This run uses the IHP SG13G2 PDK with a modified .lib file. The gates' delay, capacitance and power values were changed, so the results differ from those of the original IHP SG13G2. The other PDK files (.lef, .gds, wire RC) are unchanged.

**config.mk**
```make
export PLATFORM = ihp-sg13g2
export DESIGN_NAME = regfile_wb_buffer
export DESIGN_NICKNAME = d
export VERILOG_FILES = /design/src/rtl/regfile_pkg.sv /design/src/rtl/wb_bypass_match.sv /design/src/rtl/regfile_wb_buffer.sv
export SDC_FILE = /design/constraint.sdc
export NUM_CORES = 1
export LEC_CHECK = 0
export ABC_AREA = 1
export BUFFER_PORTS_ARGS = -buffer_cell sg13g2_buf_2
export CAP_MARGIN = 20
export CORE_UTILIZATION = 31
export DETAILED_ROUTE_END_ITERATION = 10
export LIB_FILES = /design/modified/sg13g2_stdcell_typ_1p20V_25C.lib
export PLACE_DENSITY = 0.49
export SLEW_MARGIN = 20
export SYNTH_ARGS = -nofsm -noshare
export SYNTH_HDL_FRONTEND = slang
export SYNTH_SLANG_ARGS = --single-unit
```
**constraint.sdc**
```tcl
create_clock -name Clk -period 2.1 [get_ports Clk]
set_input_delay 0.315 -clock Clk [delete_from_list [all_inputs] [get_ports Clk]]
set_output_delay 0.315 -clock Clk [all_outputs]
set_load 0.03 [all_outputs]
```
**src/rtl/regfile_pkg.sv**
```systemverilog
// Constants shared between the RegisterFile and its write-back buffer.
package regfile_pkg;
    localparam int RF_DATAWIDTH = 32;
    localparam int RF_ADDRWIDTH = 5;
    localparam int RF_NUMREGS   = 32;
    localparam int WB_DEPTH     = 4;
endpackage

```
**src/rtl/wb_bypass_match.sv**
```systemverilog
// Youngest-match search over the write-back entries, scanning from the head (oldest)
// to the tail so that the last match found is the most recently queued write.
module wb_bypass_match
    import regfile_pkg::*;
#(
    parameter int DATAWIDTH = RF_DATAWIDTH,
    parameter int ADDRWIDTH = RF_ADDRWIDTH,
    parameter int DEPTH     = WB_DEPTH,
    localparam int PTRWIDTH = $clog2(DEPTH)
) (
    input  logic [DEPTH-1:0]                i_valid,
    input  logic [DEPTH-1:0][ADDRWIDTH-1:0] i_addrs,
    input  logic [DEPTH-1:0][DATAWIDTH-1:0] i_datas,
    input  logic [PTRWIDTH-1:0]             i_rdPtr,
    input  logic [ADDRWIDTH-1:0]            i_readAddr,
    output logic                            o_hit,
    output logic [DATAWIDTH-1:0]            o_data
);

    logic [PTRWIDTH-1:0] w_idx;

    always_comb begin
        o_hit  = 1'b0;
        o_data = '0;
        w_idx  = '0;
        for (int k = 0; k < DEPTH; k++) begin
            w_idx = i_rdPtr + PTRWIDTH'(k);
            if (i_valid[w_idx] && (i_addrs[w_idx] == i_readAddr)) begin
                o_hit  = 1'b1;
                o_data = i_datas[w_idx];
            end
        end
    end

endmodule

```
**src/rtl/regfile_wb_buffer.sv**
```systemverilog
// Write-back FIFO in front of the RegisterFile, with youngest-match read bypass.
// Optional WB_ZERO_REG_EN: writes to register 0 are accepted but discarded.
module regfile_wb_buffer
    import regfile_pkg::*;
#(
    parameter int DATAWIDTH = RF_DATAWIDTH,
    parameter int ADDRWIDTH = RF_ADDRWIDTH,
    parameter int DEPTH     = WB_DEPTH,
    localparam int PTRWIDTH = $clog2(DEPTH),
    localparam int CNTWIDTH = $clog2(DEPTH) + 1
) (
    input  logic                 Clk,
    input  logic                 Rst_n,
    input  logic                 in_valid,
    output logic                 in_ready,
    input  logic [ADDRWIDTH-1:0] in_addr,
    input  logic [DATAWIDTH-1:0] in_data,
    input  logic                 Stall,
    output logic                 WriteEn,
    output logic [ADDRWIDTH-1:0] WriteAddr,
    output logic [DATAWIDTH-1:0] data_o,
    input  logic [ADDRWIDTH-1:0] ReadA,
    input  logic [ADDRWIDTH-1:0] ReadB,
    output logic                 bypA_hit,
    output logic [DATAWIDTH-1:0] bypA_data,
    output logic                 bypB_hit,
    output logic [DATAWIDTH-1:0] bypB_data,
    output logic [CNTWIDTH-1:0]  count
);

    logic [PTRWIDTH-1:0]                r_wrPtr;
    logic [PTRWIDTH-1:0]                r_rdPtr;
    logic [CNTWIDTH-1:0]                r_count;
    logic [DEPTH-1:0]                   r_valid;
    logic [DEPTH-1:0][ADDRWIDTH-1:0]    r_addrs;
    logic [DEPTH-1:0][DATAWIDTH-1:0]    r_datas;

    logic                               w_empty;
    logic                               w_push;
    logic                               w_store;
    logic                               w_pop;
    logic [DEPTH-1:0]                   w_validNext;
    logic                               w_hitA;
    logic                               w_hitB;
    logic [DATAWIDTH-1:0]               w_dataA;
    logic [DATAWIDTH-1:0]               w_dataB;

    assign w_empty  = (r_count == '0);
    assign in_ready = (r_count != CNTWIDTH'(DEPTH));
    assign w_push   = in_valid & in_ready;
    assign w_pop    = ~w_empty & ~Stall;

`ifdef WB_ZERO_REG_EN
    assign w_store  = w_push & (in_addr != '0);
`else
    assign w_store  = w_push;
`endif

    assign WriteEn   = w_pop;
    assign WriteAddr = w_empty ? '0 : r_addrs[r_rdPtr];
    assign data_o    = w_empty ? '0 : r_datas[r_rdPtr];
    assign count     = r_count;

    // Storing and popping never target the same slot: a store needs a free slot, a pop needs an occupied one.
    always_comb begin
        w_validNext = r_valid;
        if (w_pop) begin
            w_validNext[r_rdPtr] = 1'b0;
        end
        if (w_store) begin
            w_validNext[r_wrPtr] = 1'b1;
        end
    end

    always_ff @(posedge Clk or negedge Rst_n) begin
        if (!Rst_n) begin
            r_wrPtr <= '0;
            r_rdPtr <= '0;
            r_count <= '0;
            r_valid <= '0;
        end else begin
            r_valid <= w_validNext;
            if (w_store) begin
                r_wrPtr <= r_wrPtr + PTRWIDTH'(1);
            end
            if (w_pop) begin
                r_rdPtr <= r_rdPtr + PTRWIDTH'(1);
            end
            case ({w_store, w_pop})
                2'b10:   r_count <= r_count + CNTWIDTH'(1);
                2'b01:   r_count <= r_count - CNTWIDTH'(1);
                default: r_count <= r_count;
            endcase
        end
    end

    // Entry payload is qualified by r_valid, so it needs no reset.
    always_ff @(posedge Clk) begin
        if (w_store) begin
            r_addrs[r_wrPtr] <= in_addr;
            r_datas[r_wrPtr] <= in_data;
        end
    end

    wb_bypass_match #(
        .DATAWIDTH(DATAWIDTH),
        .ADDRWIDTH(ADDRWIDTH),
        .DEPTH    (DEPTH)
    ) u_bypassA (
        .i_valid   (r_valid),
        .i_addrs   (r_addrs),
        .i_datas   (r_datas),
        .i_rdPtr   (r_rdPtr),
        .i_readAddr(ReadA),
        .o_hit     (w_hitA),
        .o_data    (w_dataA)
    );

    wb_bypass_match #(
        .DATAWIDTH(DATAWIDTH),
        .ADDRWIDTH(ADDRWIDTH),
        .DEPTH    (DEPTH)
    ) u_bypassB (
        .i_valid   (r_valid),
        .i_addrs   (r_addrs),
        .i_datas   (r_datas),
        .i_rdPtr   (r_rdPtr),
        .i_readAddr(ReadB),
        .o_hit     (w_hitB),
        .o_data    (w_dataB)
    );

`ifdef WB_ZERO_REG_EN
    assign bypA_hit  = w_hitA & (ReadA != '0);
    assign bypA_data = bypA_hit ? w_dataA : '0;
    assign bypB_hit  = w_hitB & (ReadB != '0);
    assign bypB_data = bypB_hit ? w_dataB : '0;
`else
    assign bypA_hit  = w_hitA;
    assign bypA_data = w_dataA;
    assign bypB_hit  = w_hitB;
    assign bypB_data = w_dataB;
`endif

endmodule
```
**ihp-sg13g2_excerpts/config.mk**
```make
# From ihp-sg13g2/config.mk (excerpt)
# A value set with ?= is a default, which the design's own settings replace.
export DONT_USE_CELLS += \
sg13g2_lgcp_1 \
sg13g2_sighold \
sg13g2_slgcp_1 \
sg13g2_dfrbp_2
export IO_PLACER_V ?= Metal2
export IO_PLACER_H ?= Metal3
export MIN_ROUTING_LAYER    ?= Metal2
export MAX_ROUTING_LAYER    ?= Metal5
```
**ihp-sg13g2_excerpts/tech.lef**
```lef
# From ihp-sg13g2/lef/sg13g2_tech.lef (excerpt)
LAYER Metal2
  TYPE ROUTING ;
  DIRECTION VERTICAL ;
  PITCH 0.48 ;
  WIDTH 0.20 ;
END Metal2
LAYER Metal3
  TYPE ROUTING ;
  DIRECTION HORIZONTAL ;
  PITCH 0.42 ;
  WIDTH 0.20 ;
END Metal3
LAYER Metal4
  TYPE ROUTING ;
  DIRECTION VERTICAL ;
  PITCH 0.48 ;
  WIDTH 0.20 ;
END Metal4
LAYER Metal5
  TYPE ROUTING ;
  DIRECTION HORIZONTAL ;
  PITCH 0.42 ;
  WIDTH 0.20 ;
END Metal5
# From ihp-sg13g2/lef/sg13g2_stdcell.lef (excerpt)
SITE CoreSite
  CLASS CORE ;
  SIZE 0.48 BY 3.78 ;
END CoreSite
```
**ihp-sg13g2_excerpts/setRC.tcl**
```tcl
# From ihp-sg13g2/setRC.tcl (excerpt)
# Resistance in kohm and capacitance in pF, per um of wire. Final timing uses extracted values instead.
set_layer_rc -layer Metal2 -resistance 2.53519E-03 -capacitance 1.69121E-04
set_layer_rc -layer Metal3 -resistance 1.54329E-03 -capacitance 1.82832E-04
set_layer_rc -layer Metal4 -resistance 6.31424E-04 -capacitance 1.66454E-04
set_layer_rc -layer Metal5 -resistance 6.84051E-04 -capacitance 8.57431E-05
set_wire_rc -signal -resistance 2.07259E-03 -capacitance 1.73072E-04
set_wire_rc -clock -resistance 2.48603E-03 -capacitance 1.44812E-04
```
**ihp-sg13g2_excerpts/modified/cells.lib**
```liberty
/* modified .lib: these are not the original PDK's values */
/* An excerpt, not the whole library; the values are the modified ones that the flow read. Cells:
   for some kinds of gate, the type with the most instances after synthesis of run 1. Some cells of
   the worst setup path after synthesis of run 1 are included. Delay tables are given for some arcs
   of that path, cut to the rows and columns near its slews and loads. The other tables are samples,
   cut to their first index points. Other cells, attributes and tables are omitted. */
/* /design/modified/sg13g2_stdcell_typ_1p20V_25C.lib (modified) */
library (sg13g2_stdcell_typ_1p20V_25C) {
  delay_model : table_lookup;
  capacitive_load_unit (1,pf);
  leakage_power_unit : "1pW";
  time_unit : "1ns";
  voltage_unit : "1V";
  input_threshold_pct_fall : 50;
  input_threshold_pct_rise : 50;
  nom_voltage : 1.2;
  output_threshold_pct_fall : 50;
  output_threshold_pct_rise : 50;
  slew_lower_threshold_pct_fall : 20;
  slew_lower_threshold_pct_rise : 20;
  slew_upper_threshold_pct_fall : 80;
  slew_upper_threshold_pct_rise : 80;
  power_lut_template (POWER_7x7ds1) {
    variable_1 : input_transition_time;
    variable_2 : total_output_net_capacitance;
  }
  lu_table_template (TIMING_DELAY_7x7ds1) {
    variable_1 : input_net_transition;
    variable_2 : total_output_net_capacitance;
  }
  power_lut_template (passive_POWER_7x1ds1) {
    variable_1 : input_transition_time;
  }
  cell (sg13g2_a21oi_1) {
    area : 9.072;
    cell_leakage_power : 43.5013;
    pin (Y) {
      direction : "output";
      function : "!((A1*A2)+B1)";
      timing () {
        related_pin : "A1";
        timing_sense : negative_unate;
        timing_type : combinational;
        cell_rise (TIMING_DELAY_7x7ds1) {
          index_1 ("0.0186, 0.0966, 0.174");
          index_2 ("0.001, 0.0234");
          values ( \
            "0.0591069, 0.225166", \
            "0.0915362, 0.266064", \
            "0.109288, 0.30045" \
          );
        }
      }
    }
    pin (A1) {
      direction : "input";
      capacitance : 0.00325503;
    }
    pin (A2) {
      direction : "input";
      capacitance : 0.00329345;
    }
    pin (B1) {
      direction : "input";
      capacitance : 0.00310855;
    }
  }
  cell (sg13g2_buf_8) {
    area : 23.5872;
    cell_leakage_power : 436.395;
    pin (X) {
      direction : "output";
      function : "A";
      timing () {
        related_pin : "A";
        timing_sense : positive_unate;
        timing_type : combinational;
        cell_fall (TIMING_DELAY_7x7ds1) {
          index_1 ("0.0186, 0.0966, 0.174");
          index_2 ("0.001, 0.1872");
          values ( \
            "0.0977132, 0.199305", \
            "0.155307, 0.258774", \
            "0.193652, 0.300474" \
          );
        }
      }
    }
    pin (A) {
      direction : "input";
      capacitance : 0.00650999;
    }
  }
  cell (sg13g2_dfrbpq_1) {
    area : 48.9888;
    cell_leakage_power : 224.627;
    pin (Q) {
      direction : "output";
      function : "IQ";
      timing () {
        related_pin : "CLK";
        timing_sense : non_unate;
        timing_type : rising_edge;
        cell_rise (TIMING_DELAY_7x7ds1) {
          index_1 ("0.0186, 0.0966");
          index_2 ("0.001, 0.0234");
          values ( \
            "0.212584, 0.301316", \
            "0.263681, 0.353195" \
          );
        }
      }
    }
    pin (CLK) {
      direction : "input";
      capacitance : 0.00210496;
      internal_power () {
        rise_power (passive_POWER_7x1ds1) {
          index_1 ("0.0186, 0.0966");
          values ( \
            "0.00574434, 0.00554346" \
          );
        }
      }
    }
    pin (D) {
      direction : "input";
      capacitance : 0.00107891;
    }
    pin (RESET_B) {
      direction : "input";
      capacitance : 0.00386586;
    }
    ff (IQ,IQN) {
      clear : "RESET_B'";
      clocked_on : "CLK";
      next_state : "D";
    }
  }
  cell (sg13g2_inv_1) {
    area : 5.4432;
    cell_leakage_power : 36.5419;
    pin (Y) {
      direction : "output";
      function : "!(A)";
    }
    pin (A) {
      direction : "input";
      capacitance : 0.00263805;
    }
  }
  cell (sg13g2_inv_16) {
    area : 34.4736;
    pin (Y) {
      direction : "output";
      function : "!(A)";
      timing () {
        related_pin : "A";
        timing_sense : negative_unate;
        timing_type : combinational;
        cell_fall (TIMING_DELAY_7x7ds1) {
          index_1 ("0.0186, 0.0966");
          index_2 ("0.001, 0.3744");
          values ( \
            "0.0259101, 0.103897", \
            "0.0474506, 0.166006" \
          );
        }
      }
    }
    pin (A) {
      direction : "input";
      capacitance : 0.0400574;
    }
  }
  cell (sg13g2_mux2_1) {
    area : 18.144;
    cell_leakage_power : 169.974;
    pin (X) {
      direction : "output";
      function : "(!S*A0)+(S*A1)";
      timing () {
        related_pin : "A0";
        timing_sense : positive_unate;
        timing_type : combinational;
        cell_rise (TIMING_DELAY_7x7ds1) {
          index_1 ("0.0186, 0.0966");
          index_2 ("0.001, 0.0234, 0.039");
          values ( \
            "0.0956479, 0.181146, 0.234887", \
            "0.138643, 0.224544, 0.278402" \
          );
        }
      }
    }
    pin (A0) {
      direction : "input";
      capacitance : 0.00269713;
    }
    pin (A1) {
      direction : "input";
      capacitance : 0.00279807;
    }
    pin (S) {
      direction : "input";
      capacitance : 0.0048988;
    }
  }
  cell (sg13g2_nand2_1) {
    area : 7.2576;
    cell_leakage_power : 31.6858;
    pin (Y) {
      direction : "output";
      function : "!(A*B)";
      timing () {
        related_pin : "A";
        timing_sense : negative_unate;
        timing_type : combinational;
        cell_fall (TIMING_DELAY_7x7ds1) {
          index_1 ("0.0186, 0.0966");
          index_2 ("0.001, 0.0234, 0.039, 0.0648");
          values ( \
            "0.0286418, 0.117935, 0.178489, 0.278473", \
            "0.0502846, 0.157319, 0.218668, 0.318805" \
          );
        }
      }
      internal_power () {
        related_pin : "B";
        rise_power (POWER_7x7ds1) {
          index_1 ("0.0186, 0.0966, 0.174");
          index_2 ("0.001, 0.0234");
          values ( \
            "0.0010358, 0.00111414", \
            "0.000954796, 0.00104186", \
            "0.00101657, 0.00100911" \
          );
        }
      }
    }
    pin (A) {
      direction : "input";
      capacitance : 0.00222217;
    }
    pin (B) {
      direction : "input";
      capacitance : 0.00229315;
    }
  }
  cell (sg13g2_nor2_1) {
    area : 7.2576;
    pin (Y) {
      direction : "output";
      function : "!(A+B)";
      timing () {
        related_pin : "B";
        timing_sense : negative_unate;
        timing_type : combinational;
        cell_rise (TIMING_DELAY_7x7ds1) {
          index_1 ("0.0186, 0.0966");
          index_2 ("0.001, 0.0234");
          values ( \
            "0.0354437, 0.167884", \
            "0.0583183, 0.203188" \
          );
        }
      }
    }
    pin (A) {
      direction : "input";
      capacitance : 0.00246295;
    }
    pin (B) {
      direction : "input";
      capacitance : 0.00236444;
    }
  }
  cell (sg13g2_nor2b_1) {
    area : 9.072;
    cell_leakage_power : 65.129;
    pin (Y) {
      direction : "output";
      function : "!(A+!B_N)";
    }
    pin (A) {
      direction : "input";
      capacitance : 0.00236802;
    }
    pin (B_N) {
      direction : "input";
      capacitance : 0.0018354;
    }
  }
  cell (sg13g2_o21ai_1) {
    area : 9.072;
    cell_leakage_power : 75.984;
    pin (Y) {
      direction : "output";
      function : "!((A1+A2)*B1)";
      timing () {
        related_pin : "A1";
        timing_sense : negative_unate;
        timing_type : combinational;
        cell_rise (TIMING_DELAY_7x7ds1) {
          index_1 ("0.0186, 0.0966, 0.174");
          index_2 ("0.001, 0.0234, 0.039");
          values ( \
            "0.0888992, 0.297424, 0.440209", \
            "0.126813, 0.340523, 0.483684", \
            "0.151466, 0.377407, 0.521093" \
          );
        }
      }
      internal_power () {
        related_pin : "B1";
        rise_power (POWER_7x7ds1) {
          index_1 ("0.0186, 0.0966, 0.174");
          index_2 ("0.001, 0.0234");
          values ( \
            "0.000897593, 0.00116979", \
            "0.000816306, 0.00104469", \
            "0.000894894, 0.000968022" \
          );
        }
      }
    }
    pin (A1) {
      direction : "input";
      capacitance : 0.00337155;
    }
    pin (A2) {
      direction : "input";
      capacitance : 0.0033406;
    }
    pin (B1) {
      direction : "input";
      capacitance : 0.00320963;
    }
  }
  cell (sg13g2_tiehi) {
    area : 7.2576;
    cell_leakage_power : 29.033;
    pin (L_HI) {
      direction : "output";
      function : "1";
    }
  }
  cell (sg13g2_xnor2_1) {
    area : 14.5152;
    cell_leakage_power : 72.0638;
    pin (Y) {
      direction : "output";
      function : "!(A^B)";
      timing () {
        related_pin : "A";
        timing_sense : non_unate;
        timing_type : combinational;
        cell_rise (TIMING_DELAY_7x7ds1) {
          index_1 ("0.0186, 0.0966");
          index_2 ("0.001, 0.0234");
          values ( \
            "0.0750666, 0.257253", \
            "0.113074, 0.301645" \
          );
        }
      }
    }
    pin (A) {
      direction : "input";
      capacitance : 0.00612775;
    }
    pin (B) {
      direction : "input";
      capacitance : 0.00554626;
    }
  }
}
```
Results with the modified .lib:
Cells and area after synthesis of run 1, for the excerpt's cell types
{"lib_cell": "nand2_1", "n": 725, "total_area_um2": 5261.8}
{"lib_cell": "o21ai_1", "n": 362, "total_area_um2": 3284.1}
{"lib_cell": "nor2b_1", "n": 202, "total_area_um2": 1832.5}
{"lib_cell": "dfrbpq_1", "n": 159, "total_area_um2": 7789.2}
{"lib_cell": "nor2_1", "n": 109, "total_area_um2": 791.1}
{"lib_cell": "inv_1", "n": 91, "total_area_um2": 495.3}
{"lib_cell": "buf_8", "n": 61, "total_area_um2": 1438.8}
{"lib_cell": "mux2_1", "n": 32, "total_area_um2": 580.6}
{"lib_cell": "a21oi_1", "n": 19, "total_area_um2": 172.4}
{"lib_cell": "xnor2_1", "n": 10, "total_area_um2": 145.2}
{"lib_cell": "inv_16", "n": 1, "total_area_um2": 34.5}
{"lib_cell": "tiehi", "n": 1, "total_area_um2": 7.3}
{"lib_cell": "other types (15)", "n": 431, "total_area_um2": 4902.5}
{"lib_cell": "total", "n": 2203, "total_area_um2": 26735.1}

Slew, load and delay along the worst setup path after synthesis of run 1
OpenSTA, ideal clock, no wires.
{"block": "synth_path_start", "kind": "register to output", "launch_clock_arrival_ns": 0.0000}
{"lib_cell": "dfrbpq_1", "arc": "CLK->Q", "edges": "rise->rise", "input_slew_ns": 0.0000, "fanout": 1, "load_pF": 0.0132, "cell_delay_ns": 0.2485}
{"lib_cell": "buf_16", "arc": "A->X", "edges": "rise->rise", "input_slew_ns": 0.0869, "fanout": 7, "load_pF": 0.0699, "cell_delay_ns": 0.1593}
{"lib_cell": "inv_16", "arc": "A->Y", "edges": "rise->fall", "input_slew_ns": 0.0527, "fanout": 7, "load_pF": 0.0302, "cell_delay_ns": 0.0428}
{"lib_cell": "buf_16", "arc": "A->X", "edges": "fall->fall", "input_slew_ns": 0.0262, "fanout": 10, "load_pF": 0.0365, "cell_delay_ns": 0.1133}
{"lib_cell": "nand2_1", "arc": "A->Y", "edges": "fall->rise", "input_slew_ns": 0.0357, "fanout": 2, "load_pF": 0.0045, "cell_delay_ns": 0.0362}
{"lib_cell": "nand3_1", "arc": "A->Y", "edges": "rise->fall", "input_slew_ns": 0.0368, "fanout": 1, "load_pF": 0.0027, "cell_delay_ns": 0.0574}
{"lib_cell": "buf_4", "arc": "A->X", "edges": "fall->fall", "input_slew_ns": 0.0480, "fanout": 3, "load_pF": 0.0086, "cell_delay_ns": 0.1268}
{"lib_cell": "nand2_2", "arc": "A->Y", "edges": "fall->rise", "input_slew_ns": 0.0356, "fanout": 2, "load_pF": 0.0045, "cell_delay_ns": 0.0285}
{"lib_cell": "nand2_1", "arc": "A->Y", "edges": "rise->fall", "input_slew_ns": 0.0259, "fanout": 1, "load_pF": 0.0022, "cell_delay_ns": 0.0355}
{"lib_cell": "nand2_1", "arc": "A->Y", "edges": "fall->rise", "input_slew_ns": 0.0292, "fanout": 1, "load_pF": 0.0022, "cell_delay_ns": 0.0279}
{"lib_cell": "nand2_1", "arc": "A->Y", "edges": "rise->fall", "input_slew_ns": 0.0272, "fanout": 1, "load_pF": 0.0025, "cell_delay_ns": 0.0371}
{"lib_cell": "nor2_1", "arc": "A->Y", "edges": "fall->rise", "input_slew_ns": 0.0272, "fanout": 1, "load_pF": 0.0024, "cell_delay_ns": 0.0529}
{"lib_cell": "nand2b_1", "arc": "B->Y", "edges": "rise->fall", "input_slew_ns": 0.0478, "fanout": 1, "load_pF": 0.0064, "cell_delay_ns": 0.0670}
{"lib_cell": "buf_8", "arc": "A->X", "edges": "fall->fall", "input_slew_ns": 0.0511, "fanout": 2, "load_pF": 0.0154, "cell_delay_ns": 0.1296}
{"lib_cell": "buf_16", "arc": "A->X", "edges": "fall->fall", "input_slew_ns": 0.0349, "fanout": 10, "load_pF": 0.0537, "cell_delay_ns": 0.1245}
{"lib_cell": "buf_16", "arc": "A->X", "edges": "fall->fall", "input_slew_ns": 0.0410, "fanout": 10, "load_pF": 0.0231, "cell_delay_ns": 0.1205}
{"lib_cell": "nor2_1", "arc": "B->Y", "edges": "fall->rise", "input_slew_ns": 0.0327, "fanout": 1, "load_pF": 0.0024, "cell_delay_ns": 0.0482}
{"lib_cell": "nor2_1", "arc": "A->Y", "edges": "rise->fall", "input_slew_ns": 0.0472, "fanout": 1, "load_pF": 0.0022, "cell_delay_ns": 0.0380}
{"lib_cell": "nand2_1", "arc": "B->Y", "edges": "fall->rise", "input_slew_ns": 0.0237, "fanout": 1, "load_pF": 0.0022, "cell_delay_ns": 0.0302}
{"lib_cell": "nand2_1", "arc": "A->Y", "edges": "rise->fall", "input_slew_ns": 0.0224, "fanout": 1, "load_pF": 0.0300, "cell_delay_ns": 0.1455}
{"block": "synth_path_end", "arrival_ns": 1.6696, "t_required_ns": 1.7850, "path_slack_ns": 0.1154}

Results with the modified .lib:
==> results.sh, run 1 <==
export IMPL_status="finished, violations left"
export IMPL_violations="fanout limit, setup timing"
export IMPL_synth_most_common_cell="nand2_1"
export IMPL_vdd_ir_drop_max_mv=12.77
export IMPL_yosys_register_bits=159
export IMPL_use_metal4=0.001964
export IMPL_p_sw_frac=0.4689
export IMPL_setup_viol=99
export IMPL_antenna_found_initial=0
export IMPL_area_growth_pct=35.88
export IMPL_wl_per_cell_um=25.11
export IMPL_fp_dieH_um=328.7
export IMPL_min_path_type="in -> async"
export IMPL_hold_violations=0
export IMPL_clk_pin_slew_worst_paths_ps=30
export IMPL_rsz0062_at_grt="yes"
export IMPL_grt_max_degree=17
export IMPL_avgViaCountPerCell=5.506
export IMPL_place_congestion=0.5194
export IMPL_cp_start_kind="flip-flop"
export IMPL_cp_required_ps=1780
export IMPL_clock_sinks=159
export IMPL_max_cap_viol_count=0
export IMPL_n_tap_cell=0
export IMPL_drt_metal2_wl_mm=38.34
export IMPL_use_metal3=0.1305
export IMPL_total_power_mw=19.54
export IMPL_power_share_sequential=0.195
export IMPL_grt_pass1_vias=14970
export IMPL_synth_top_cell_area_share=0.2913
export IMPL_initial_core_util=0.3132
export IMPL_final_setup_tns_ps=-70680
export IMPL_timing_final_crit_share=1.435
export IMPL_holdBufCountCts=0
export IMPL_endpoint_kind="output pin"
export IMPL_post_route_min_period_ps=3014
export IMPL_synth_distinct_cells=27
export IMPL_clk_latency_ps=450
export IMPL_htreeDepth=5
export IMPL_io_pins=159
export IMPL_cp_num_buf_inv=5
export IMPL_fmax_mhz=331.8
export IMPL_fin_skew_ps=6.450
export IMPL_vias=15490
export IMPL_seq_area_frac_synth=0.2913
export IMPL_dr_wl_metal4_mm=2.560
export IMPL_p_leak_nw=1712
export IMPL_p_sw_mw=9.163
export IMPL_synthTopCellsByCount="nand2_1 (725), o21ai_1 (362), nor2b_1 (202)"
export IMPL_first_pass_iters=5
export IMPL_synth_top_flop_cell="dfrbpq_1"
export IMPL_drive_above_1_share=0.2236
export IMPL_place_inst=2717
export IMPL_power_share_combinational=0.646
export IMPL_path_class="reg -> out"
export IMPL_worstPathArrival_ps=2700
export IMPL_nNetsFinal=2865
export IMPL_synth_area_leaders="dfrbpq_1 (29%), nand2_1 (20%), o21ai_1 (12%)"
export IMPL_dp_worst_setup_slack_ps=-898.7
export IMPL_cp_slowest_cell="dfrbpq_2"
export IMPL_fin_cells=2813
export IMPL_cp_slowest_stage_delay_ps=350
export IMPL_cts_buffer_depth=3
export IMPL_row_count=77
export IMPL_drtIter0Drc=815
export IMPL_root_buffer="buf_16"
export IMPL_synthesis_area_mm2=0.02674
export IMPL_die_w_um=328.7
export IMPL_grtUsageTotal=0.08329
export IMPL_grt_pass1_wl_mm=104.7
export IMPL_metal2_usage=0.2079
export IMPL_p_clk_frac=0.159
export IMPL_worst_slack_ps=-913.6
export IMPL_ant_nets=0
export IMPL_portBuffers=158
export IMPL_grt_overflow=0
export IMPL_post_synth_top_area_cell="dfrbpq_1"
export IMPL_num_antenna_cells=0
export IMPL_power_density_mw_per_mm2=538.0
export IMPL_yosys_warnings=1
export IMPL_wl_metal3_mm=29.72
export IMPL_cts_tree="done"
export IMPL_dieArea_mm2=0.1080
export IMPL_cp_top_family="buffers and inverters"
export IMPL_hpwlAfterDp_mm=56.53
export IMPL_crit_chain="inv_16 -> nor2_2 -> nor2_2 -> buf_2 -> nand2_2 -> nand2_2 -> xnor2_1 -> nand3_1 -> nor2_2 -> buf_8 -> buf_8 -> nor2_2 -> nand2_2 -> nand2_2 -> buf_8"
export IMPL_cp_max_fo=8
export IMPL_syn_avg_cell_area_um2=12.14
export IMPL_max_slew_margin=0.8547
export IMPL_drv_fanout=1
export IMPL_drv_slew=0
export IMPL_final_fill_count=5450
export IMPL_p_int_mw=10.38
export IMPL_final_util=0.4256
export IMPL_design_core_area_mm2=0.08536
export IMPL_synthCells=2203
export IMPL_cts_buffers=49
export IMPL_drc=0
export IMPL_wirelength_mm=70.63
export IMPL_top_usage_layer="Metal2"
export IMPL_worstMarginPinSlew_ps=364.4
## cells by family after synthesis
family	share of synthesized area
XOR/XNOR	0.005429
AO/OA/AOI/OAI	0.1297
buffers and inverters	0.1543
other	0.0002715
AND/OR/NAND/NOR	0.3972
flip-flops	0.2913
multiplexers	0.02172
## routing by layer
metal	share of wire	up-vias
Metal2	0.54	6980
Metal4	0.036	2
Metal5	0.00016	-
Metal1	-	8161
Metal3	0.42	344
## power by group through the flow
stage	logic, mW	registers, mW	clock network (mW)
2_1_floorplan	7.50	3.51	0
3_3_place_gp	9.97	3.79	0
3_5_place_dp	10.1	3.82	0
4_1_cts	11.7	3.81	3.16
5_1_grt	14.0	3.94	3.29
6_report	12.6	3.80	3.11
## layout make-up
cell class              instances  area [um^2]  area share
multi-input cells            1745        15420      0.4245
inverters                      96        586.1     0.01613
flip-flops and latches        159         7793      0.2145
tie cells                     148         1074     0.02957
repair buffers                615         9221      0.2538
clock buffers                  50         2232     0.06143
## flip-flops by register name, summed over array words and instances (netlist names)
signal / flops
r_datas: 128
r_addrs: 20
r_valid: 4
count: 3
r_rdPtr: 2
r_wrPtr: 2
## repair_timing
item / CTS / global route
setup buffers: 19 / 33
cloned: 0 / 0
gates resized for setup: 401 / 318
endpoints found under the setup margin: 104 / 148
pin swaps: 48 / 52
## placed cells by master (no fill, tap or decap), types with 110 or more instances in the layout
master / netlist / final
buf_8: 61 / 190
buf_2: 42 / 110
nand2_2: 32 / 129
nand2_1: 725 / 628
nand3_1: 130 / 130
nor2b_1: 202 / 169
dfrbpq_1: 159 / 157
buf_1: 40 / 264
tiehi: 1 / 148
o21ai_1: 362 / 362
## path summary, 6_finish.rpt
check	from	endpoint	slack [ps]	cells after the start
worst max-delay path	r_rdPtr[0]	bypA_data[11]	-910	15
worst min-delay path	Rst_n	count[0]	140	1
worst max register to register	count[0]	r_addrs[1]	200	8
worst min register to register	r_datas[91]	r_datas[91]	390	2
max in group asynchronous	Rst_n	r_wrPtr[1]	1480	2
min in group Clk	Stall	r_rdPtr[1]	180	4
## stage by stage
stage | area (um^2) | hold slack, ps
finish | 36330 | 138.0
global route | 36330 | 80.02
CTS | 33870 | 87.84
detailed placement | 28820 | 379.4
global placement | 28820 | 374.4
floorplan | 27800 | 355.3
Power figures use the tool's default switching activity.
==> run 2: changes to the inputs <==
--- a/config.mk
+++ b/config.mk
@@ -12,6 +12,7 @@
 export DETAILED_ROUTE_END_ITERATION = 10
 export LIB_FILES = /design/modified/sg13g2_stdcell_typ_1p20V_25C.lib
 export PLACE_DENSITY = 0.49
+export SETUP_SLACK_MARGIN = 0.02
 export SLEW_MARGIN = 20
 export SYNTH_ARGS = -nofsm -noshare
 export SYNTH_HDL_FRONTEND = slang
Results with the modified .lib:
==> results.sh, run 2 (synthesized netlist as in run 1, its figures left out) <==
export IMPL_fin_area_mm2=0.03730
export IMPL_rsz0062_at_grt="yes"
export IMPL_vdd_ir_drop_max_mv=17.76
export IMPL_place_congestion=0.5194
export IMPL_cp_max_fo=8
export IMPL_reg_top3="r_datas x128, r_addrs x20, r_valid x4"
export IMPL_p_sw_frac=0.4647
export IMPL_wl_metal3_mm=29.83
export IMPL_crit_chain="inv_16 -> nor2_2 -> nor2_2 -> buf_2 -> nand2_2 -> nand2_2 -> xnor2_1 -> nand3_1 -> nor2_2 -> buf_8 -> buf_8 -> nor2_2 -> nand2_2 -> nand2_2 -> buf_8"
export IMPL_power_share_sequential=0.190
export IMPL_largest_register="r_datas"
export IMPL_drv_fanout=1
export IMPL_cp_top_family="buffers and inverters"
export IMPL_clk_pin_slew_worst_paths_ps=30
export IMPL_status="finished, violations left"
export IMPL_dr_wl_metal4_mm=2.919
export IMPL_portBuffers=158
export IMPL_ant_nets=0
export IMPL_holdBufCountCts=0
export IMPL_max_slew_margin=0.8642
export IMPL_cts_buffers=49
export IMPL_p_leak_nw=1700
export IMPL_ff2ff_path_depth=8
export IMPL_nNetsFinal=2879
export IMPL_power_share_combinational=0.654
export IMPL_cp_num_buf_inv=5
export IMPL_cp_slowest_stage_delay_ps=370
export IMPL_grt_pass1_vias=14970
export IMPL_post_route_min_period_ps=3013
export IMPL_worst_slack_ps=-913.3
export IMPL_cts_buffer_depth=3
export IMPL_grt_pass1_wl_mm=104.8
export IMPL_cp_start_kind="flip-flop"
export IMPL_multi_input_area_mm2=0.01554
export IMPL_endpoint_kind="output pin"
export IMPL_layout_commonest_cell="nand2_1"
export IMPL_p_clk_frac=0.155
export IMPL_drive_above_1_share=0.2395
export IMPL_seq_area_mm2=0.007793
export IMPL_avgViaCountPerCell=5.535
export IMPL_design_core_area_mm2=0.08536
export IMPL_fin_skew_ps=7.112
export IMPL_hpwlAfterDp_mm=56.53
export IMPL_worstMarginPinSlew_ps=340.5
export IMPL_p_sw_mw=9.309
export IMPL_final_cell_mix="nand2_1 (597), o21ai_1 (362), buf_1 (264), buf_8 (179), nor2b_1 (171)"
export IMPL_cts_tree="done"
export IMPL_path_class="reg -> out"
export IMPL_wl_per_cell_um=25.22
export IMPL_setup_viol=100
export IMPL_num_antenna_cells=0
export IMPL_initial_core_util=0.3132
export IMPL_final_fill_count=5369
export IMPL_max_cap_viol_count=0
export IMPL_dieArea_mm2=0.1080
export IMPL_total_power_mw=20.03
export IMPL_row_count=77
export IMPL_timing_final_crit_share=1.435
export IMPL_p_int_mw=10.72
export IMPL_grtUsageTotal=0.08342
export IMPL_violations="fanout limit, setup timing"
export IMPL_vias=15650
export IMPL_cp_slowest_cell="dfrbpq_2"
export IMPL_io_pins=159
export IMPL_wirelength_mm=71.30
export IMPL_fmax_mhz=331.9
export IMPL_root_buffer="buf_16"
export IMPL_drtIter0Drc=795
export IMPL_worstPathArrival_ps=2700
export IMPL_die_w_um=328.7
export IMPL_reg2reg_slack_ps=150
export IMPL_fp_dieH_um=328.7
export IMPL_clock_sinks=159
export IMPL_dpl_instance_area_mm2=0.02882
export IMPL_n_tap_cell=0
export IMPL_cp_required_ps=1780
export IMPL_drv_slew=0
export IMPL_largest_reg_flops=128
export IMPL_htreeDepth=5
export IMPL_reg2reg_to="r_addrs[1]"
export IMPL_drt_metal2_wl_mm=38.48
export IMPL_drc=0
export IMPL_power_density_mw_per_mm2=537.0
export IMPL_grt_max_degree=17
export IMPL_area_growth_pct=39.52
export IMPL_first_pass_iters=4
export IMPL_r2r_start="count[0]"
export IMPL_grt_overflow=0
export IMPL_clk_latency_ps=450
export IMPL_min_path_type="in -> async"
export IMPL_antenna_found_initial=0
export IMPL_hold_violations=0
## run 2: power by group through the flow
stage                     Clock (mW)  Sequential [mW]  Combinational (mW)
final                           3.11             3.81                13.1
after global routing            3.29             3.95                14.5
after CTS                       3.16             3.81                11.7
after detailed placement           0             3.82                10.1
after global placement             0             3.79                9.97
after floorplan                    0             3.51                7.50
## run 2: stage by stage
stage | instances | util | hold slack (ps) | setup WS [ps] | TNS [ps]
final | 2827 | 0.4370 | 137.7 | -913.3 | -72040
after global routing | 2827 | 0.4370 | 80.02 | -1084 | -91960
after CTS | 2787 | 0.3973 | 87.84 | -1044 | -81260
after detailed placement | 2717 | 0.3376 | 379.4 | -898.7 | -64480
after global placement | 2717 | 0.3376 | 374.4 | -884.7 | -63090
after floorplan | 2350 | - | 355.3 | 115.4 | 0
## run 2: metal layers
metal / up-vias / global-route usage / part of all wire
Metal5: - / 0 / 0.0010
Metal1: 8184 / - / -
Metal2: 7084 / 0.2084 / 0.54
Metal4: 4 / 0.001964 / 0.041
Metal3: 376 / 0.1306 / 0.42
## run 2: worst max-delay path by stage
stage	slack (ps)	to	startpoint	cells after the start
global placement	-880	bypA_data[27]	r_rdPtr[1]	15
detailed placement	-900	bypA_data[18]	r_rdPtr[0]	15
floorplan	120	bypA_data[26]	r_rdPtr[0]	19
global route	-1080	bypA_data[12]	r_rdPtr[1]	18
CTS	-1040	bypA_data[11]	r_rdPtr[1]	15
finish	-910	bypA_data[11]	r_rdPtr[0]	15
## run 2: what timing repair did
| item | 4_1_cts | 5_1_grt |
|---|---|---|
| gates cloned | 0 | 0 |
| resized for setup | 406 | 395 |
| setup buffers | 21 | 49 |
| endpoints found under the setup margin | 104 | 158 |
| pin swaps | 50 | 65 |
## run 2: area by class of cell
type,count,share of cell area
Clock buffer,50,0.05983
Multi-Input combinational cell,1745,0.4166
Inverter,96,0.01581
Timing Repair Buffer,629,0.2701
Tie cell,148,0.02880
Sequential cell,159,0.2089
==> run 3: changes to the inputs <==
--- a/config.mk
+++ b/config.mk
@@ -6,7 +6,7 @@
 export NUM_CORES = 1
 export LEC_CHECK = 0
 export ABC_AREA = 1
-export BUFFER_PORTS_ARGS = -buffer_cell sg13g2_buf_2
+export BUFFER_PORTS_ARGS = -buffer_cell sg13g2_buf_1
 export CAP_MARGIN = 20
 export CORE_UTILIZATION = 31
 export DETAILED_ROUTE_END_ITERATION = 10
Results with the modified .lib:
==> results.sh, run 3 (synthesized netlist as in run 1, its figures left out) <==
export IMPL_wirelength_mm=69.71
export IMPL_grtUsageTotal=0.08171
export IMPL_drtIter0Drc=848
export IMPL_place_inst=2730
export IMPL_violations="fanout limit, setup timing"
export IMPL_power_density_mw_per_mm2=527.3
export IMPL_ant_nets=0
export IMPL_htreeDepth=5
export IMPL_grt_pass1_vias=14960
export IMPL_total_power_mw=19.73
export IMPL_fp_dieH_um=328.7
export IMPL_worst_slack_ps=-853.7
export IMPL_cts_buffer_depth=3
export IMPL_rsz0062_at_grt="yes"
export IMPL_path_class="reg -> out"
export IMPL_first_pass_iters=5
export IMPL_cp_common_cell="nand2_2"
export IMPL_worstPathArrival_ps=2640
export IMPL_cp_slowest_cell="dfrbpq_2"
export IMPL_crit_chain="inv_16 -> nand2_2 -> nand2_2 -> buf_8 -> buf_1 -> nand2_2 -> nand3_1 -> nand2_1 -> nand2_1 -> nor2_2 -> nand2_2 -> buf_8 -> buf_1 -> nor2b_1 -> nor2b_1 -> nand2_1 -> nand2_2 -> nand2_2 -> buf_8"
export IMPL_hold_violations=0
export IMPL_largest_reg_flops=128
export IMPL_timing_final_crit_share=1.407
export IMPL_clk_latency_ps=450
export IMPL_reg_top3="r_datas x128, r_addrs x20, r_valid x4"
export IMPL_fin_cells=2834
export IMPL_dieArea_mm2=0.1080
export IMPL_vdd_ir_drop_max_mv=10.61
export IMPL_r2r_start="count[0]"
export IMPL_portBuffers=158
export IMPL_dpl_instance_area_mm2=0.02863
export IMPL_status="finished, violations left"
export IMPL_post_route_min_period_ps=2954
export IMPL_dr_wl_metal4_mm=2.371
export IMPL_wl_metal3_mm=29.46
export IMPL_io_pins=159
export IMPL_cp_max_fo=8
export IMPL_max_cap_viol_count=0
export IMPL_nNetsFinal=2886
export IMPL_grt_overflow=0
export IMPL_layout_commonest_cell="nand2_1"
export IMPL_drv_fanout=1
export IMPL_drive_above_1_share=0.2262
export IMPL_drv_slew=0
export IMPL_grt_pass1_wl_mm=103.3
export IMPL_num_antenna_cells=0
export IMPL_area_growth_pct=39.98
export IMPL_holdBufCountCts=0
export IMPL_n_tap_cell=0
export IMPL_endpoint_kind="output pin"
export IMPL_place_congestion=0.5145
export IMPL_largest_register="r_datas"
export IMPL_fin_skew_ps=9.178
export IMPL_root_buffer="buf_16"
export IMPL_worstMarginPinSlew_ps=359.1
export IMPL_p_leak_nw=1704
export IMPL_cp_start_kind="flip-flop"
export IMPL_row_count=77
export IMPL_clk_pin_slew_worst_paths_ps=30
export IMPL_avgViaCountPerCell=5.400
export IMPL_cts_tree="done"
export IMPL_cts_buffers=49
export IMPL_die_w_um=328.7
export IMPL_vias=15310
export IMPL_max_slew_margin=0.8568
export IMPL_final_fill_count=5293
export IMPL_antenna_found_initial=0
export IMPL_clock_sinks=159
export IMPL_design_core_area_mm2=0.08536
export IMPL_initial_core_util=0.3132
export IMPL_wl_per_cell_um=24.60
export IMPL_fmax_mhz=338.6
export IMPL_drt_metal2_wl_mm=37.85
export IMPL_final_cell_mix="nand2_1 (583), o21ai_1 (362), buf_1 (323), buf_8 (191), nand2_2 (174)"
export IMPL_grt_max_degree=17
export IMPL_drc=0
export IMPL_hpwlAfterDp_mm=55.55
export IMPL_fin_area_mm2=0.03742
export IMPL_cp_slowest_stage_delay_ps=390
export IMPL_cp_num_buf_inv=6
export IMPL_cp_required_ps=1780
export IMPL_setup_viol=98
export IMPL_cp_top_family="simple AND/OR/NAND/NOR gates"
export IMPL_min_path_type="in -> async"
export IMPL_cp_startpoint="r_rdPtr[0]"
## run 3: cell types whose count changed in the layout (fill, tap and decap cells not counted), sizes merged
cell / previous run / this run
buf: 679 / 686
## run 3: power breakdown
part	switching [mW]	internal (mW)
Clock	1.04	2.02
Combinational	7.50	5.40
Sequential	0.647	3.13
## run 3: layout make-up
| type | count | area [um^2] | share of cell area |
|---|---|---|---|
| multi-input cells | 1745 | 15600 | 0.4168 |
| flip-flops and latches | 159 | 7793 | 0.2082 |
| tie cells | 148 | 1074 | 0.02870 |
| inverters | 96 | 593.3 | 0.01585 |
| repair buffers | 636 | 10140 | 0.2708 |
| clock buffers | 50 | 2232 | 0.05963 |
## run 3: path summary, 6_finish.rpt
check | depth (start not counted) | slack, ps | endpoint
worst min register to register | 2 | 390 | r_datas[50]
worst max register to register | 8 | 270 | r_datas[42]
worst min-delay path | 1 | 200 | count[0]
min in group Clk | 4 | 210 | r_rdPtr[1]
worst max-delay path | 19 | -850 | bypA_data[6]
max in group asynchronous | 2 | 1390 | r_valid[0]
## run 3: per-layer routing
layer	share of wire	vias up	GRT usage
Metal5	0.00044	-	0
Metal4	0.034	4	0.0008641
Metal3	0.42	352	0.1304
Metal2	0.54	6747	0.2021
Metal1	-	8202	-
## run 3: repair_timing
item / 4_1_cts / 5_1_grt
setup endpoints to repair: 104 / 135
pin swaps: 48 / 79
gates resized for setup: 650 / 272
gates cloned: 0 / 0
setup buffers: 22 / 38
## run 3: stage by stage
step	utilization	setup slack, ps	setup TNS (ps)	hold slack, ps
2_1_floorplan	-	115.4	0	355.3
3_3_place_gp	0.3354	-979.2	-72060	376.0
3_5_place_dp	0.3354	-1061	-75890	375.9
4_1_cts	0.4117	-971.5	-75630	151.5
5_1_grt	0.4384	-1110	-93270	153.1
6_report	0.4384	-853.7	-70760	199.4
